--- src/rtl/dbus_arb_pkg.sv ---
`default_nettype none
// ============================================================================
//  Module   : dbus_arb_pkg
//  Purpose  : Shared bus widths, arbiter state encoding and timeout default
//             for the two-master data-bus arbiter.
//  Revision : 1.0  initial release
// ============================================================================

`ifndef XLEN
`define XLEN 32
`endif
`ifndef BUS_WIDTH
`define BUS_WIDTH 32
`endif
`ifndef BUS_ACC_CNT
`define BUS_ACC_CNT 3
`endif

package dbus_arb_pkg;

  localparam int XLEN        = `XLEN;
  localparam int BUS_WIDTH   = `BUS_WIDTH;
  localparam int BUS_ACC_CNT = `BUS_ACC_CNT;
  localparam int ACC_W       = (BUS_ACC_CNT > 1) ? $clog2(BUS_ACC_CNT) : 1;

  // Cycles in BUSY without a slave response before a forced fault completion
  localparam int ARB_TIMEOUT_DEFAULT = 255;

  typedef enum logic [1:0] {
    ARB_IDLE   = 2'd0,
    ARB_BUSY_I = 2'd1,
    ARB_BUSY_D = 2'd2
  } arb_state_t;

  // Counter width able to hold 0..cycles; never narrower than one bit
  function automatic int cnt_width(input int cycles);
    return (cycles < 1) ? 1 : $clog2(cycles + 1);
  endfunction

endpackage

`default_nettype wire

--- src/rtl/dbus_arb_timer.sv ---
`default_nettype none
// ============================================================================
//  Module   : dbus_arb_timer
//  Purpose  : Load/run/expire cycle counter for bus-transaction timeouts.
//             expire is raised in the CYCLES-th consecutive run cycle after
//             a load. CYCLES = 0 disables the timer entirely.
//  Revision : 1.0  initial release
// ============================================================================

module dbus_arb_timer
  import dbus_arb_pkg::*;
#(
  parameter int CYCLES = ARB_TIMEOUT_DEFAULT
) (
  input  logic clk,
  input  logic rst,
  input  logic load,
  input  logic run,
  output logic expire
);

  generate
    if (CYCLES > 0) begin : g_enabled
      localparam int             CW   = cnt_width(CYCLES);
      localparam logic [CW-1:0]  LAST = CW'(CYCLES - 1);

      logic [CW-1:0] r_count;

      // Clear on load, count run cycles; holding at LAST prevents wrap
      always_ff @(posedge clk) begin
        if (rst || load) begin
          r_count <= '0;
        end else if (run && (r_count != LAST)) begin
          r_count <= r_count + 1'b1;
        end
      end

      assign expire = run && (r_count == LAST);
    end else begin : g_disabled
      wire w_unused = &{1'b0, clk, rst, load, run};
      assign expire = 1'b0;
    end
  endgenerate

endmodule

`default_nettype wire

--- src/rtl/dbus_arb.sv ---
`default_nettype none
// ============================================================================
//  Module   : dbus_arb
//  Purpose  : Round-robin arbiter sharing the data-bus connector between the
//             instruction-fetch master (I) and the load/store master (D).
//             Grant is held until slave response, decode fault or timeout.
//  Revision : 1.0  initial release
// ============================================================================

module dbus_arb
  import dbus_arb_pkg::*;
#(
  parameter int TIMEOUT_CYC  = ARB_TIMEOUT_DEFAULT,
  parameter bit RESET_PRIO_D = 1'b1
) (
  input  logic                 clk,
  input  logic                 rst,
  // instruction-fetch master
  input  logic                 i_req,
  input  logic [XLEN-1:0]      i_addr,
  input  logic                 i_w_rb,
  input  logic [ACC_W-1:0]     i_acc,
  input  logic [BUS_WIDTH-1:0] i_wdata,
  output logic                 i_resp,
  output logic [BUS_WIDTH-1:0] i_rdata,
  output logic                 i_fault,
  // load/store master
  input  logic                 d_req,
  input  logic [XLEN-1:0]      d_addr,
  input  logic                 d_w_rb,
  input  logic [ACC_W-1:0]     d_acc,
  input  logic [BUS_WIDTH-1:0] d_wdata,
  output logic                 d_resp,
  output logic [BUS_WIDTH-1:0] d_rdata,
  output logic                 d_fault,
  // connector master port
  output logic                 s_req,
  output logic [XLEN-1:0]      s_addr,
  output logic                 s_w_rb,
  output logic [ACC_W-1:0]     s_acc,
  output logic [BUS_WIDTH-1:0] s_wdata,
  input  logic                 s_resp,
  input  logic [BUS_WIDTH-1:0] s_rdata,
  input  logic                 s_fault,
  input  logic                 s_bus_fault,
  // status
  output logic                 timeout_evt,
  output logic                 gnt_d
);

  arb_state_t r_state;
  logic       r_rr_d;      // 1 = D wins the next tie
  logic       r_gnt_d;

  logic w_idle;
  logic w_any_req;
  logic w_pick_d;
  logic w_sel_d;
  logic w_done_evt;
  logic w_timeout;
  logic w_complete;
  logic w_fault;

  assign w_idle     = (r_state == ARB_IDLE);
  assign w_any_req  = i_req | d_req;
  // IDLE winner: the sole requester, or the one the rr pointer favours on a tie
  assign w_pick_d   = d_req & (~i_req | r_rr_d);
  assign w_sel_d    = w_idle ? w_pick_d : (r_state == ARB_BUSY_D);
  assign w_done_evt = s_resp | s_bus_fault;

  // Counter is held clear while idle, so it starts from zero on BUSY entry
  dbus_arb_timer #(
    .CYCLES (TIMEOUT_CYC)
  ) u_timer (
    .clk    (clk),
    .rst    (rst),
    .load   (w_idle),
    .run    (~w_idle & ~w_done_evt),
    .expire (w_timeout)
  );

  // A completion in IDLE only counts when someone is actually requesting;
  // a real response in the expiry cycle wins because the timer does not run then
  assign w_complete = w_idle ? (w_any_req & w_done_evt) : (w_done_evt | w_timeout);
  assign w_fault    = s_fault | s_bus_fault | w_timeout;

  // Selected master drives the connector; the request is withdrawn on timeout
  assign s_req   = (w_sel_d ? d_req : i_req) & ~w_timeout;
  assign s_addr  = w_sel_d ? d_addr  : i_addr;
  assign s_w_rb  = w_sel_d ? d_w_rb  : i_w_rb;
  assign s_acc   = w_sel_d ? d_acc   : i_acc;
  assign s_wdata = w_sel_d ? d_wdata : i_wdata;

  assign i_resp  = w_complete & ~w_sel_d;
  assign d_resp  = w_complete &  w_sel_d;
  assign i_fault = i_resp & w_fault;
  assign d_fault = d_resp & w_fault;
  assign i_rdata = s_rdata;
  assign d_rdata = s_rdata;

  assign timeout_evt = w_timeout;
  assign gnt_d       = r_gnt_d;

  // Grant state machine: arbitrate in IDLE, hold the owner until completion
  always_ff @(posedge clk) begin
    if (rst) begin
      r_state <= ARB_IDLE;
      r_rr_d  <= RESET_PRIO_D;
      r_gnt_d <= RESET_PRIO_D;
    end else begin
      case (r_state)
        ARB_IDLE: begin
          if (w_any_req) begin
            r_rr_d  <= ~w_pick_d;
            r_gnt_d <= w_pick_d;
            if (!w_done_evt) begin
              r_state <= w_pick_d ? ARB_BUSY_D : ARB_BUSY_I;
            end
          end
        end
        ARB_BUSY_I, ARB_BUSY_D: begin
          if (w_complete) begin
            r_state <= ARB_IDLE;
          end
        end
        default: r_state <= ARB_IDLE;
      endcase
    end
  end

endmodule

`default_nettype wire
--- config.mk ---
export PLATFORM = asap7
export DESIGN_NAME = dbus_arb
export DESIGN_NICKNAME = d
export VERILOG_FILES = /design/src/rtl/dbus_arb_pkg.sv /design/src/rtl/dbus_arb_timer.sv /design/src/rtl/dbus_arb.sv
export SDC_FILE = /design/constraint.sdc
export NUM_CORES = 1
export LEC_CHECK = 0
export ABC_AREA = 1
export BUFFER_PORTS_ARGS = -buffer_cell BUFx4_ASAP7_75t_R
export CAP_MARGIN = 15
export CORE_MARGIN = 1
export CORE_UTILIZATION = 31
export CORNER = BC
export DETAILED_ROUTE_END_ITERATION = 6
export PLACE_DENSITY = 0.79
export SLEW_MARGIN = 10
export SYNTH_ARGS = -nofsm -noshare
export SYNTH_HDL_FRONTEND = slang
export SYNTH_SLANG_ARGS = --single-unit
--- constraint.sdc ---
# times in ps, capacitances in fF
create_clock -name clk -period 160 [get_ports clk]
set_input_delay 16 -clock clk [delete_from_list [all_inputs] [get_ports clk]]
set_output_delay 16 -clock clk [all_outputs]
set_load 2 [all_outputs]
--- asap7_excerpts/config.mk ---
# From asap7/config.mk (excerpt)
# The design's config.mk overrides what is set with ?=.
export DONT_USE_CELLS          = *x1p*_ASAP7* *xp*_ASAP7*
export DONT_USE_CELLS          += SDF* ICG*
export IO_PLACER_H             ?= M4
export IO_PLACER_V             ?= M5
export PLACE_DENSITY ?= 0.60
export MIN_ROUTING_LAYER       ?= M2
export MIN_CLK_ROUTING_LAYER   ?= M4
export MAX_ROUTING_LAYER       ?= M7
--- asap7_excerpts/tech.lef ---
# From asap7/lef/asap7_tech_1x_201209.lef (excerpt)
LAYER M2
  TYPE ROUTING ;
  DIRECTION HORIZONTAL ;
  WIDTH 0.018 ;
  PITCH 0.045 0.036 ;
END M2
LAYER M3
  TYPE ROUTING ;
  DIRECTION VERTICAL ;
  PITCH 0.036 ;
  WIDTH 0.018 ;
END M3
LAYER M4
  TYPE ROUTING ;
  DIRECTION HORIZONTAL ;
  PITCH 0.048 ;
  WIDTH 0.024 ;
END M4
LAYER M5
  TYPE ROUTING ;
  DIRECTION VERTICAL ;
  PITCH 0.048 ;
  WIDTH 0.024 ;
END M5
LAYER M6
  TYPE ROUTING ;
  DIRECTION HORIZONTAL ;
  PITCH 0.064 ;
  WIDTH 0.032 ;
END M6
LAYER M7
  TYPE ROUTING ;
  DIRECTION VERTICAL ;
  PITCH 0.064 ;
  WIDTH 0.032 ;
  TYPE ROUTING ;
  DIRECTION VERTICAL ;
END M7
# From asap7/lef/asap7sc7p5t_28_R_1x_220121a.lef (excerpt)
SITE asap7sc7p5t
  CLASS CORE ;
  SIZE 0.054 BY 0.270 ;
END asap7sc7p5t
--- asap7_excerpts/setRC.tcl ---
# From asap7/setRC.tcl (excerpt)
# kohm/um and fF/um, for estimates until the routed wires are extracted.
set_layer_rc -layer M2 -resistance 4.62311E-02 -capacitance 1.84542E-01
set_layer_rc -layer M3 -resistance 3.63251E-02 -capacitance 1.53955E-01
set_layer_rc -layer M4 -resistance 2.03083E-02 -capacitance 1.89434E-01
set_layer_rc -layer M5 -resistance 1.93005E-02 -capacitance 1.71593E-01
set_layer_rc -layer M6 -resistance 1.18619E-02 -capacitance 1.76146E-01
set_layer_rc -layer M7 -resistance 1.25311E-02 -capacitance 1.47030E-01
set_wire_rc -signal -resistance 3.23151E-02 -capacitance 1.73323E-01
set_wire_rc -clock -resistance 5.13971E-02 -capacitance 1.44549E-01
--- asap7_excerpts/cells.lib ---
/* Excerpt of the cell library that the flow read, with its values unchanged. Cells: for some kinds
   of gate, the type with the most instances after synthesis of the first run. Some cells of the
   worst setup path after synthesis of the first run are included. Delay tables are given for some
   arcs of that path, cut to the rows and columns near its slews and loads. Units and nominal
   conditions, the same in each file, are given once. Everything else is left out. */
/* asap7/lib/NLDM/asap7sc7p5t_AO_RVT_FF_nldm_211120.lib.gz */
library (asap7sc7p5t_AO_RVT_FF_nldm_211120) {
  delay_model : table_lookup;
  capacitive_load_unit (1,ff);
  leakage_power_unit : "1pW";
  time_unit : "1ps";
  voltage_unit : "1V";
  nom_temperature : 0;
  nom_voltage : 0.77;
  operating_conditions (PVT_0P77V_0C) {
    process : 1;
    temperature : 0;
    voltage : 0.77;
  }
  lu_table_template (delay_template_7x7_x1) {
    variable_1 : input_net_transition;
    variable_2 : total_output_net_capacitance;
  }
  cell (AO21x1_ASAP7_75t_R) {
    area : 0.08748;
    leakage_power () {
      value : 82.0151;
    }
    pin (Y) {
      direction : output;
      function : "(A1 * A2) + (B)";
      max_capacitance : 46.08;
    }
    pin (A1) {
      direction : input;
      capacitance : 0.620008;
    }
    pin (A2) {
      direction : input;
      capacitance : 0.634173;
    }
    pin (B) {
      direction : input;
      capacitance : 0.634463;
    }
  }
  cell (AO21x2_ASAP7_75t_R) {
    area : 0.10206;
    pin (Y) {
      direction : output;
      function : "(A1 * A2) + (B)";
      max_capacitance : 92.16;
      timing () {
        related_pin : "A2";
        timing_sense : positive_unate;
        timing_type : combinational;
        cell_fall (delay_template_7x7_x1) {
          index_1 ("5, 10");
          index_2 ("1.44, 2.88, 5.76");
          values ( \
            "16.7343, 19.2061, 23.3113", \
            "18.0613, 20.5338, 24.6547" \
          );
        }
      }
    }
    pin (A1) {
      direction : input;
      capacitance : 0.619635;
    }
    pin (A2) {
      direction : input;
      capacitance : 0.635558;
    }
    pin (B) {
      direction : input;
      capacitance : 0.635811;
    }
  }
}
/* asap7/lib/NLDM/asap7sc7p5t_INVBUF_RVT_FF_nldm_220122.lib.gz */
library (asap7sc7p5t_INVBUF_RVT_FF_nldm_211120) {
  lu_table_template (delay_template_7x7_x1) {
    variable_1 : input_net_transition;
    variable_2 : total_output_net_capacitance;
  }
  cell (BUFx2_ASAP7_75t_R) {
    area : 0.0729;
    leakage_power () {
      value : 86.9786;
    }
    pin (Y) {
      direction : output;
      function : "A";
      max_capacitance : 92.16;
    }
    pin (A) {
      direction : input;
      capacitance : 0.577042;
    }
  }
  cell (BUFx6f_ASAP7_75t_R) {
    area : 0.1458;
    pin (Y) {
      direction : output;
      function : "A";
      max_capacitance : 184.32;
      timing () {
        related_pin : "A";
        timing_sense : positive_unate;
        timing_type : combinational;
        cell_fall (delay_template_7x7_x1) {
          index_1 ("5, 10, 20, 40");
          index_2 ("2.88, 5.76, 11.52");
          values ( \
            "11.6621, 13.293, 16.0337", \
            "13.3651, 14.9841, 17.745", \
            "16.4406, 18.0847, 20.795", \
            "20.8547, 22.59, 25.426" \
          );
        }
      }
    }
    pin (A) {
      direction : input;
      capacitance : 1.33316;
    }
  }
  cell (INVx3_ASAP7_75t_R) {
    area : 0.0729;
    pin (Y) {
      direction : output;
      function : "!A";
      max_capacitance : 92.16;
      timing () {
        related_pin : "A";
        timing_sense : negative_unate;
        timing_type : combinational;
        cell_fall (delay_template_7x7_x1) {
          index_1 ("10, 20, 40");
          index_2 ("2.88, 5.76, 11.52");
          values ( \
            "6.47355, 8.99894, 13.435", \
            "8.23703, 11.5694, 16.7122", \
            "10.3766, 14.8628, 21.7159" \
          );
        }
      }
    }
    pin (A) {
      direction : input;
      capacitance : 1.95945;
    }
  }
}
/* asap7/lib/NLDM/asap7sc7p5t_SIMPLE_RVT_FF_nldm_211120.lib.gz */
library (asap7sc7p5t_SIMPLE_RVT_FF_nldm_250407) {
  lu_table_template (delay_template_7x7) {
    variable_1 : input_net_transition;
    variable_2 : total_output_net_capacitance;
  }
  cell (AND2x2_ASAP7_75t_R) {
    area : 0.08748;
    cell_leakage_power : 91.3895;
    leakage_power () {
      value : 91.3895;
    }
    pin (Y) {
      direction : output;
      function : "(A * B)";
      max_capacitance : 92.16;
    }
    pin (A) {
      direction : input;
      capacitance : 0.565527;
    }
    pin (B) {
      direction : input;
      capacitance : 0.577011;
    }
  }
  cell (NAND2x2_ASAP7_75t_R) {
    area : 0.1458;
    pin (Y) {
      direction : output;
      function : "(!A) + (!B)";
      max_capacitance : 92.16;
      timing () {
        related_pin : "A";
        timing_sense : negative_unate;
        timing_type : combinational;
        cell_rise (delay_template_7x7) {
          index_1 ("20, 40");
          index_2 ("2.88, 5.76, 11.52");
          values ( \
            "14.6549, 18.7669, 26.515", \
            "19.5022, 24.8643, 33.517" \
          );
        }
      }
    }
    pin (A) {
      direction : input;
      capacitance : 2.09909;
    }
    pin (B) {
      direction : input;
      capacitance : 2.22176;
    }
  }
  cell (NOR2x1_ASAP7_75t_R) {
    area : 0.08748;
    cell_leakage_power : 45.8729;
    leakage_power () {
      value : 45.8729;
    }
    pin (Y) {
      direction : output;
      function : "(!A * !B)";
      max_capacitance : 46.08;
    }
    pin (A) {
      direction : input;
      capacitance : 1.08944;
    }
    pin (B) {
      direction : input;
      capacitance : 1.10419;
    }
  }
  cell (NOR2x2_ASAP7_75t_R) {
    area : 0.1458;
    pin (Y) {
      direction : output;
      function : "(!A * !B)";
      max_capacitance : 92.16;
      timing () {
        related_pin : "A";
        timing_sense : negative_unate;
        timing_type : combinational;
        cell_fall (delay_template_7x7) {
          index_1 ("20, 40, 80");
          index_2 ("2.88, 5.76");
          values ( \
            "13.02, 16.8879", \
            "16.8085, 21.8272", \
            "21.8517, 28.4557" \
          );
        }
      }
      timing () {
        related_pin : "B";
        timing_sense : negative_unate;
        timing_type : combinational;
        cell_rise (delay_template_7x7) {
          index_1 ("5, 10, 20, 40");
          index_2 ("5.76, 11.52, 23.04");
          values ( \
            "11.8775, 19.3542, 34.1921", \
            "13.4041, 20.9057, 35.7729", \
            "16.54, 24.08, 38.9748", \
            "21.14, 30.3126, 45.4381" \
          );
        }
      }
    }
    pin (A) {
      direction : input;
      capacitance : 2.10831;
    }
    pin (B) {
      direction : input;
      capacitance : 2.22658;
    }
  }
}
/* asap7/lib/NLDM/asap7sc7p5t_SEQ_RVT_FF_nldm_220123.lib */
library (asap7sc7p5t_SEQ_RVT_FF_nldm_220123) {
  lu_table_template (delay_template_7x7) {
    variable_1 : input_net_transition;
    variable_2 : total_output_net_capacitance;
  }
  cell (DFFHQNx1_ASAP7_75t_R) {
    area : 0.2916;
    pin (QN) {
      direction : output;
      function : "IQN";
      max_capacitance : 46.08;
      timing () {
        related_pin : "CLK";
        timing_sense : non_unate;
        timing_type : rising_edge;
        cell_fall (delay_template_7x7) {
          index_1 ("5, 10");
          index_2 ("1.44, 2.88, 5.76");
          values ( \
            "35.789, 41.5655, 50.4255", \
            "37.3171, 43.095, 51.954" \
          );
        }
      }
    }
    pin (CLK) {
      direction : input;
      capacitance : 0.52201;
    }
    pin (D) {
      direction : input;
      capacitance : 0.62135;
    }
    ff (IQN,IQNN) {
      clocked_on : "CLK";
      next_state : "!D";
    }
  }
}
# --- After elaboration in Yosys (flattened, before gate mapping) ---
# Cells that the tools add are included.
word_totals:
  register_bits: 12
  input_bits: 173
classes:
  bitwise_logic: 20
  add_sub_neg: 1
  muxes: 12
  reduce_logical: 7
  n_eq_ne: 7
op_table:
  columns: ["cell", "count"]
  rows:
  - ["32-bit 2-to-1 mux", 2]
  - ["2-bit 2-to-1 mux", 5]
  - ["8-bit by 1-bit adder with 8-bit output (second input constant)", 1]
  - ["1-bit bitwise AND", 8]
  - ["8-bit equality test (second input constant)", 1]
  - ["8-bit != test (second input constant)", 1]
  - ["2-bit != test (second input constant)", 3]
  - ["1-bit NOT", 6]
  - ["1-bit OR", 6]
  - ["1-bit 2-to-1 mux", 4]
  - ["2-bit one-hot mux with 2 select lines", 1]
  - ["3-bit AND reduction", 1]
  - ["2-bit by 1-bit equality test with 1-bit output (second input constant)", 1]
  - ["2-bit equality test (second input constant)", 1]
  - ["1-bit logical AND", 2]
  - ["2-bit zero test", 1]
  - ["2-bit AND reduction", 1]
  - ["2-bit OR reduction", 1]
  - ["1-bit logical OR", 1]

# --- Depth between registers and ports, before layout ---
# Gate-level depths: netlist of the first run.
logic_depth:
  word_depth: 8
  ltp_mapped: 8

# --- Modules after synthesis ---
# From an unflattened synthesis of the first run, not the netlist that was laid out.
hier_totals:
  cells_unflattened: 397
  hier_area_um2: 37.718
modules_own_cells:
  columns: ["mod", "area_per_inst_um2", "seq_area_each_um2", "cells_each", "n_inst"]
  rows:
  - ["dbus_arb", 29.422, 1.166, 330, 1]
  - ["dbus_arb_timer", 8.296, 2.333, 67, 1]

# --- Worst setup path before layout of the first run ---
# Ideal clock, no wire load.
synth_path:
  path_type: "register to output"
  from: "register r_state[0]"
  to: "output s_wdata[13]"
  t_required_ps: 144.0
  path_stages_with_launch: 8
  slack_ps: -18.2
  arrival_ps: 162.2
  path_buffers: 2
  path_cell_list: "DFFHQNx1 > NAND2x2 > NOR2x2 > NOR2x2 > INVx3 > BUFx6f > BUFx6f > AO21x2"
synth_between:
  elab_chain_len: 3
  elab_cells_between_ends: 4
  classes_between: "1 x eq/ne; 2 x mux; 1 x reduce/logical"
synth_rtl:
  columns: ["item", "line", "rtl"]
  rows:
  - ["start: declaration", "dbus_arb.sv:51", "arb_state_t r_state;"]
  - ["start signal: assignment", "dbus_arb.sv:117", "r_state <= w_pick_d ? ARB_BUSY_D : ARB_BUSY_I;"]
  - ["2-bit equality test or 2-bit zero test (tied branches)", "dbus_arb.sv:68, dbus_arb.sv:64", null]
  - ["1-bit 2-to-1 mux (*)", "dbus_arb.sv:68", "assign w_sel_d = w_idle ? w_pick_d : (r_state == ARB_BUSY_D);"]
  - ["32-bit 2-to-1 mux (*)", "dbus_arb.sv:92", "assign s_wdata = w_sel_d ? d_wdata : i_wdata;"]
  - ["end: declaration", "dbus_arb.sv:41", "output logic [BUS_WIDTH-1:0] s_wdata,"]
# Every way passes the cells marked *; elsewhere a longest branch is shown, timed or not.

# --- Final worst setup path of the first run ---
layout_path:
  from: "register r_state[0]"
  to: "output s_addr[9]"
layout_between:
  elab_chain_len: 3
  elab_cells_between_ends: 4
  classes_between: "1 x eq/ne; 2 x mux; 1 x reduce/logical"
layout_rtl:
  columns: ["item", "line", "rtl"]
  rows:
  - ["2-bit equality test or 2-bit zero test (tied branches)", "dbus_arb.sv:68, dbus_arb.sv:64", null]
  - ["1-bit 2-to-1 mux (*)", "dbus_arb.sv:68", null]
  - ["32-bit 2-to-1 mux (*)", "dbus_arb.sv:89", "assign s_addr = w_sel_d ? d_addr : i_addr;"]
  - ["end: declaration", "dbus_arb.sv:38", "output logic [XLEN-1:0] s_addr,"]
# Marks and branches as above.

# --- Use of the excerpt's cells after synthesis of the first run ---
synth_cells_by_type:
  columns: ["cell_type", "count", "total_area_um2"]
  rows:
  - ["BUFx2", 75, 5.468]
  - ["AND2x2", 72, 6.299]
  - ["AO21x1", 63, 5.511]
  - ["NOR2x1", 16, 1.400]
  - ["DFFHQNx1", 12, 3.499]
  - ["AO21x2", 10, 1.021]
  - ["NOR2x2", 3, 0.437]
  - ["BUFx6f", 2, 0.292]
  - ["NAND2x2", 2, 0.292]
  - ["INVx3", 2, 0.146]
  - ["other types (15)", 60, 5.497]
  - ["total", 317, 29.860]

# --- Worst setup path after synthesis of the first run, arc by arc ---
# Ideal clock, no wire load.
synth_path_start:
  path_type: "register to output"
  launch_clk_at_ps: 0.0
synth_path_arcs:
  columns: ["cell_type", "arc", "edge_in_out", "in_slew_ps", "fanout", "load_fF", "arc_delay_ps"]
  rows:
  - ["DFFHQNx1", "CLK->QN", "rise->fall", 0.0, 4, 4.33, 44.5]
  - ["NAND2x2", "A->Y", "fall->rise", 31.5, 7, 6.78, 23.7]
  - ["NOR2x2", "A->Y", "rise->fall", 29.9, 2, 3.27, 15.5]
  - ["NOR2x2", "B->Y", "fall->rise", 17.4, 9, 7.22, 17.6]
  - ["INVx3", "A->Y", "rise->fall", 26.1, 6, 4.21, 10.6]
  - ["BUFx6f", "A->Y", "fall->fall", 12.9, 10, 7.04, 16.5]
  - ["BUFx6f", "A->Y", "fall->fall", 9.5, 10, 6.36, 15.1]
  - ["AO21x2", "A2->Y", "fall->fall", 8.8, 1, 2.00, 18.7]
synth_capture:
  arrival_ps: 162.2
  t_required_ps: 144.0
  slack_ps: -18.2

==> results.toml, run 1 <==
[routing]
firstDrtPassIters = 2
avgRoutedWirePerCell_um = 1.92
vias = 3323
ant_nets = 0
wl_um = 1080
drt_iter0_drc = 50
viasPerCell = 5.88
drc = 0

[timing]
worst_pin_slew_ps = 46.1
finClkSkew_ps = 2.07
period_share_pct = 139
rsz0062_at_grt = "yes"
post-route-worst-setup-slack_ps = -61.6
finalCriticalPeriod_ps = 222
finalHoldViolations = 0
holdWs_ps = 6.86
fmaxAchievable_mhz = 4510
setup_viol = 83
drv_slew = 0
max_slew_margin_pct = 85.6

[placement]
gp_congestion = 0.533
numPortBuffers = 214
place_area_um2 = 51.0
dp.final_hpwl_um = 908
placedCellCount = 553

[clock_network]
cts-root-buf = "BUFx2"
cts_buffer_depth = 2
numCtsBuffers = 3
htreeDepth = 1
insertion_delay_ps = 31
cts_tree = "built"
clock-sinks = 12
clk_pin_slew_ps = 17

[synth]
yosysWarnings = 1
synth.distinct_cells = 25
ys_ff_latch = 12
synth_cells = 317
syn_nets = 490
synth_area_um2 = 29.9
seq_area_frac_synth_pct = 11.7
syn_area_per_cell_um2 = 0.0942

[floorplanning]
dieArea_um2 = 140
rows = 36
io-pin-count = 311
start_util_pct = 31.4
die_w_um = 11.8
core_region_area_um2 = 95.0
die_h_um = 11.8

[finish]
antenna-diode-count = 0
fill_cells = 486
area_delta_synth_final_pct = 84.6
final_cell_area_um2 = 55.1
drive_gt1_share_pct = 71.8
final_util_pct = 58.0
nets = 667
finalNonFillerCells = 565

[critical_path]
critical_path_required_ps = 144
ff2ff_path_depth = 9
cp.arrival_ps = 206
cp_slowest_cell = "DFFHQNx1"
worst_setup_path_start_kind = "register"
cpMostUsedCell = "NOR2x2"
crit_path_start = "r_state[0]"
r2r_slack_ps = -24
endpoint_kind = "output pin"
path_max_fanout = 21
rr_startpoint = "r_state[0]"
r2r-end = "r_state[0]"
crit_chain = "NAND2x2 -> NOR2x2 -> NOR2x2 -> INVx4 -> BUFx6f -> AO21x1 -> BUFx4"
cp_slowest_stage_delay_ps = 48
path_class = "register to output pin"

[global_routing]
grt_pass1_wl_um = 1520
grt_overflow = 0
grt_max_degree = 48
grt_pass1_vias = 3262
grt_util_all_layers_pct = 8.34

[hold_path]
hold_depth = 3
hp-class = "input pin to register"
hold_end = "r_state[1]"
min_from = "rst"

[power_and_ir_drop]
power.density_mw_per_mm2 = 18400
total_power_mw = 1.01
p_leak_nw = 40.8
ir_worst_vdd_mv = 5.55

[outcome]
status = "finished, violations left"
violations = "setup timing"

[run]
maxCapViolCount = 0
==> Yosys cell counts <==
cell       n  share of area (%)
BUFx6f     2               0.98
AO21x2    10                3.4
AOI21x1   10                3.9
OR4x1      2               0.68
AOI211x1   1               0.59
INVx1     12                1.8
NAND2x2    2               0.98
INVx2      3               0.59
OR2x2      1               0.29
BUFx4f     1               0.39
OA21x2     2               0.68
BUFx3      1               0.29
NAND2x1   13                3.8
INVx3      2               0.49
AO21x1    63                 18
NOR2x1    16                4.7
BUFx2     75                 18
NOR2x2     3                1.5
AND3x1     5                1.5
DFFHQNx1  12                 12
XOR2x2     1               0.54
OAI21x1    5                2.0
AND2x2    72                 21
AND5x1     1               0.39
NOR3x1     2                1.1
==> critical path, delay by kind of cell, from the launching register on <==
kind | cells | cell delay (ps)
AO/OA/AOI/OAI | 1 | 19
buffers and inverters | 3 | 57
flip-flops | 1 | 48
AND/OR/NAND/NOR | 3 | 47
==> cells in the final DEF, fill, tap and decap left out, types with 12 or more instances in the layout <==
| cell type | n |
|---|---|
| AND2x2 | 55 |
| AND2x4 | 17 |
| AO21x1 | 63 |
| BUFx3 | 26 |
| BUFx4 | 168 |
| BUFx4f | 37 |
| BUFx6f | 14 |
| DFFHQNx1 | 12 |
| INVx1 | 12 |
| NOR2x1 | 15 |
==> state kept, by name, indices dropped and copies added (netlist names) <==
register                   flops
u_timer.g_enabled.r_count      8
r_state                        2
gnt_d                          1
r_rr_d                         1
==> worst max-delay path by stage <==
stage                       end  slack [ps]  cells after the start
floorplan           s_wdata[13]         -17                      7
global placement     s_wdata[9]         -27                      7
detailed placement  s_wdata[20]         -28                      7
CTS                 s_wdata[20]         -60                      7
global route          s_addr[9]         -70                      7
finish                s_addr[9]         -62                      7
==> logic make-up (layout without fill, tap and decap cells) <==
family | after synthesis | after routing | synth area share, %
flip-flops | 12 | 12 | 11.7
AO/OA/AOI/OAI | 91 | 91 | 29.0
XOR/XNOR | 1 | 1 | 0.537
AND/OR/NAND/NOR | 117 | 117 | 35.9
buffers and inverters | 96 | 272 | 22.8
==> layout make-up <==
| type | count | area, um2 | share of cell area (%) |
|---|---|---|---|
| timing repair buffer | 251 | 27.6 | 50.1 |
| clock buffer | 4 | 0.335 | 0.608 |
| inverter | 17 | 0.860 | 1.56 |
| multi-input combinational | 209 | 20.7 | 37.6 |
| sequential | 12 | 3.50 | 6.35 |
| tap | 72 | 2.10 | 3.81 |
==> layer usage <==
metal / wire length [um] / GRT usage (%) / part of all wire, %
M7: 0 / 0 / 0
M4: 146 / 3.52 / 13
M2: 352 / 17.1 / 33
M5: 134 / 4.28 / 12
M3: 432 / 15.3 / 40
M6: 17 / 1.64 / 1.6
==> repair_timing <==
item,in CTS,in global routing
cloned,0,4
hold buffers,1,0
pin swaps,3,14
endpoints found under the hold margin,2,0
setup endpoints to repair,83,84
gates resized for setup,22,65
setup buffers,1,3
==> metrics by stage <==
step	worst slack [ps]	setup TNS, ps
floorplan	-16.7	-921
global placement	-26.9	-1622
detailed placement	-28.4	-1816
CTS	-60.5	-4235
global route	-70.4	-4937
finish	-61.6	-4258
==> power breakdown <==
group | total [mW] | internal (mW) | switching, mW | leakage, nW
registers | 0.120 | 0.118 | 0.00260 | 1.92
clock network | 0.0808 | 0.0402 | 0.0405 | 0.217
logic | 0.811 | 0.519 | 0.292 | 38.6
total | 1.01 | 0.677 | 0.336 | 40.8
(Power assumes the default switching activity.)
==> run 2: changes to the inputs <==
--- a/config.mk
+++ b/config.mk
@@ -6,12 +6,13 @@
 export NUM_CORES = 1
 export LEC_CHECK = 0
 export ABC_AREA = 1
-export BUFFER_PORTS_ARGS = -buffer_cell BUFx4_ASAP7_75t_R
+export BUFFER_PORTS_ARGS = -buffer_cell BUFx2_ASAP7_75t_R
 export CAP_MARGIN = 15
 export CORE_MARGIN = 1
 export CORE_UTILIZATION = 31
 export CORNER = BC
 export DETAILED_ROUTE_END_ITERATION = 6
+export GPL_TIMING_DRIVEN = 1
 export PLACE_DENSITY = 0.79
 export SLEW_MARGIN = 10
 export SYNTH_ARGS = -nofsm -noshare
==> results.toml, run 2 (same netlist as run 1, synthesis figures left out) <==
[power_and_ir_drop]
p_leak_nw = 37.7
power.density_mw_per_mm2 = 19000
ir_worst_vdd_mv = 5.96

[routing]
drt_iter0_drc = 47
wl_um = 1150
m2_length_um = 345
viasPerCell = 6.07
m4WireLength_um = 163
avgRoutedWirePerCell_um = 1.98
drc = 0
wl_m3_um = 489
ant_nets = 0
vias = 3523
firstDrtPassIters = 2

[run]
maxCapViolCount = 0

[timing]
rsz0062_at_grt = "yes"
finalHoldViolations = 0
max_slew_margin_pct = 83.7
fmaxAchievable_mhz = 4480
finClkSkew_ps = 1.77
setup_viol = 83
post-route-worst-setup-slack_ps = -63.4
period_share_pct = 140
finalCriticalPeriod_ps = 223
worst_pin_slew_ps = 52.1
drv_slew = 0

[global_routing]
grt_pass1_wl_um = 1540
grt_util_all_layers_pct = 8.32
grt_pass1_vias = 3278
grt_max_degree = 52
grt_overflow = 0

[critical_path]
path_class = "register to output pin"
cp_slowest_stage_delay_ps = 47
critical_path_buf_inv_count = 3
cp.arrival_ps = 207
ff2ff_path_depth = 10
cpMostUsedCell = "NOR2x2"
critical_path_required_ps = 144
rr_startpoint = "r_state[0]"
cp_slowest_cell = "DFFHQNx1"
path_max_fanout = 8
r2r_slack_ps = -32
crit_family = "simple AND/OR/NAND/NOR gates"
worst_setup_path_start_kind = "register"
crit_chain = "NAND2x2 -> NOR2x2 -> NOR2x2 -> BUFx6f -> BUFx12f -> NOR2x2 -> AO21x1 -> AND2x2 -> BUFx3"
endpoint_kind = "output pin"
r2r-end = "u_timer.g_enabled.r_count[3]"

[floorplanning]
core_region_area_um2 = 95.0
dieArea_um2 = 140
die_h_um = 11.8
start_util_pct = 31.4
rows = 36
io-pin-count = 311
die_w_um = 11.8

[placement]
numPortBuffers = 214
place_area_um2 = 44.7
placedCellCount = 553
gp_congestion = 0.532
dp.final_hpwl_um = 878

[finish]
final_util_pct = 54.8
fill_cells = 467
largest_reg_flops = 8
area_delta_synth_final_pct = 74.5
final_cell_area_um2 = 52.1
top_register = "u_timer.g_enabled.r_count"
nets = 682
final_cell_mix = "BUFx2, BUFx3, AO21x1, AND2x2, AND2x4"
finalNonFillerCells = 580
seq_area_um2 = 3.50
antenna-diode-count = 0
reg_top3 = "u_timer.g_enabled.r_count: 8 flops, r_state: 2 flops"
layout_commonest_cell = "BUFx2"
drive_gt1_share_pct = 73.4
multi_input_area_um2 = 21.7

[outcome]
violations = "setup timing"
status = "finished, violations left"

[clock_network]
cts_buffer_depth = 2
insertion_delay_ps = 31
cts_tree = "built"
clk_pin_slew_ps = 17
clock-sinks = 12
htreeDepth = 1
cts-root-buf = "BUFx2"
numCtsBuffers = 3

[hold_path]
hold_depth = 3
min_from = "rst"
hold_end = "r_state[0]"
hp-class = "input pin to register"
[run 2: cell count changes in the layout (fill, tap and decap cells not counted), sizes merged]
cell,change
BUF,+15
[run 2: tightest hold or removal path, stage by stage]
cell and delay, ps:
BUFx2 10, BUFx2 15, AOI21x1 7
[run 2: power by group]
group	total, mW	switching [mW]	internal [mW]
logic	0.788	0.305	0.482
registers	0.120	0.00258	0.118
clock network	0.0805	0.0403	0.0402
total	0.988	0.348	0.640
[run 2: worst max path at each step]
stage / start / end / cells past startpoint
final: r_state[0] / s_req / 9
after global routing: r_state[0] / s_wdata[21] / 7
after CTS: r_state[0] / s_req / 8
after detailed placement: r_rr_d / s_wdata[9] / 7
after global placement: r_rr_d / s_wdata[9] / 7
after floorplan: r_state[1] / s_wdata[13] / 7
[run 2: repair_timing]
item                                    4_1_cts  5_1_grt
endpoints found under the setup margin       83       84
setup buffers                                 7        8
pin swaps                                    13       20
gates resized for setup                      16      108
cloned                                        2        7
hold buffers                                  1        0
endpoints found under the hold margin         2        0
[run 2: routing by layer]
metal	global-route usage (%)	vias to the layer above	part of all wire (%)
M5	4.16	45	11
M1	-	1342	-
M2	16.6	1642	30
M4	3.29	187	14
M6	1.64	0	1.5
M3	16.0	307	43
M7	0	-	0
[run 2: cell type report]
cell class              instances  area share [%]
well taps                      72            4.03
clock buffers                   4           0.644
repair buffers                266            45.4
flip-flops and latches         12            6.72
multi-input cells             209            41.6
inverters                      17            1.71
[run 2: per-stage QoR]
stage | setup TNS, ps | hold slack, ps | setup WS, ps | power [mW]
floorplan | -921 | 10.7 | -16.7 | 0.532
global placement | -1766 | 27.6 | -31.3 | 0.711
detailed placement | -1988 | 28.3 | -33.9 | 0.715
CTS | -4271 | 4.82 | -60.2 | 0.837
global route | -5232 | 3.94 | -72.8 | 1.02
finish | -4466 | 5.16 | -63.4 | 0.988
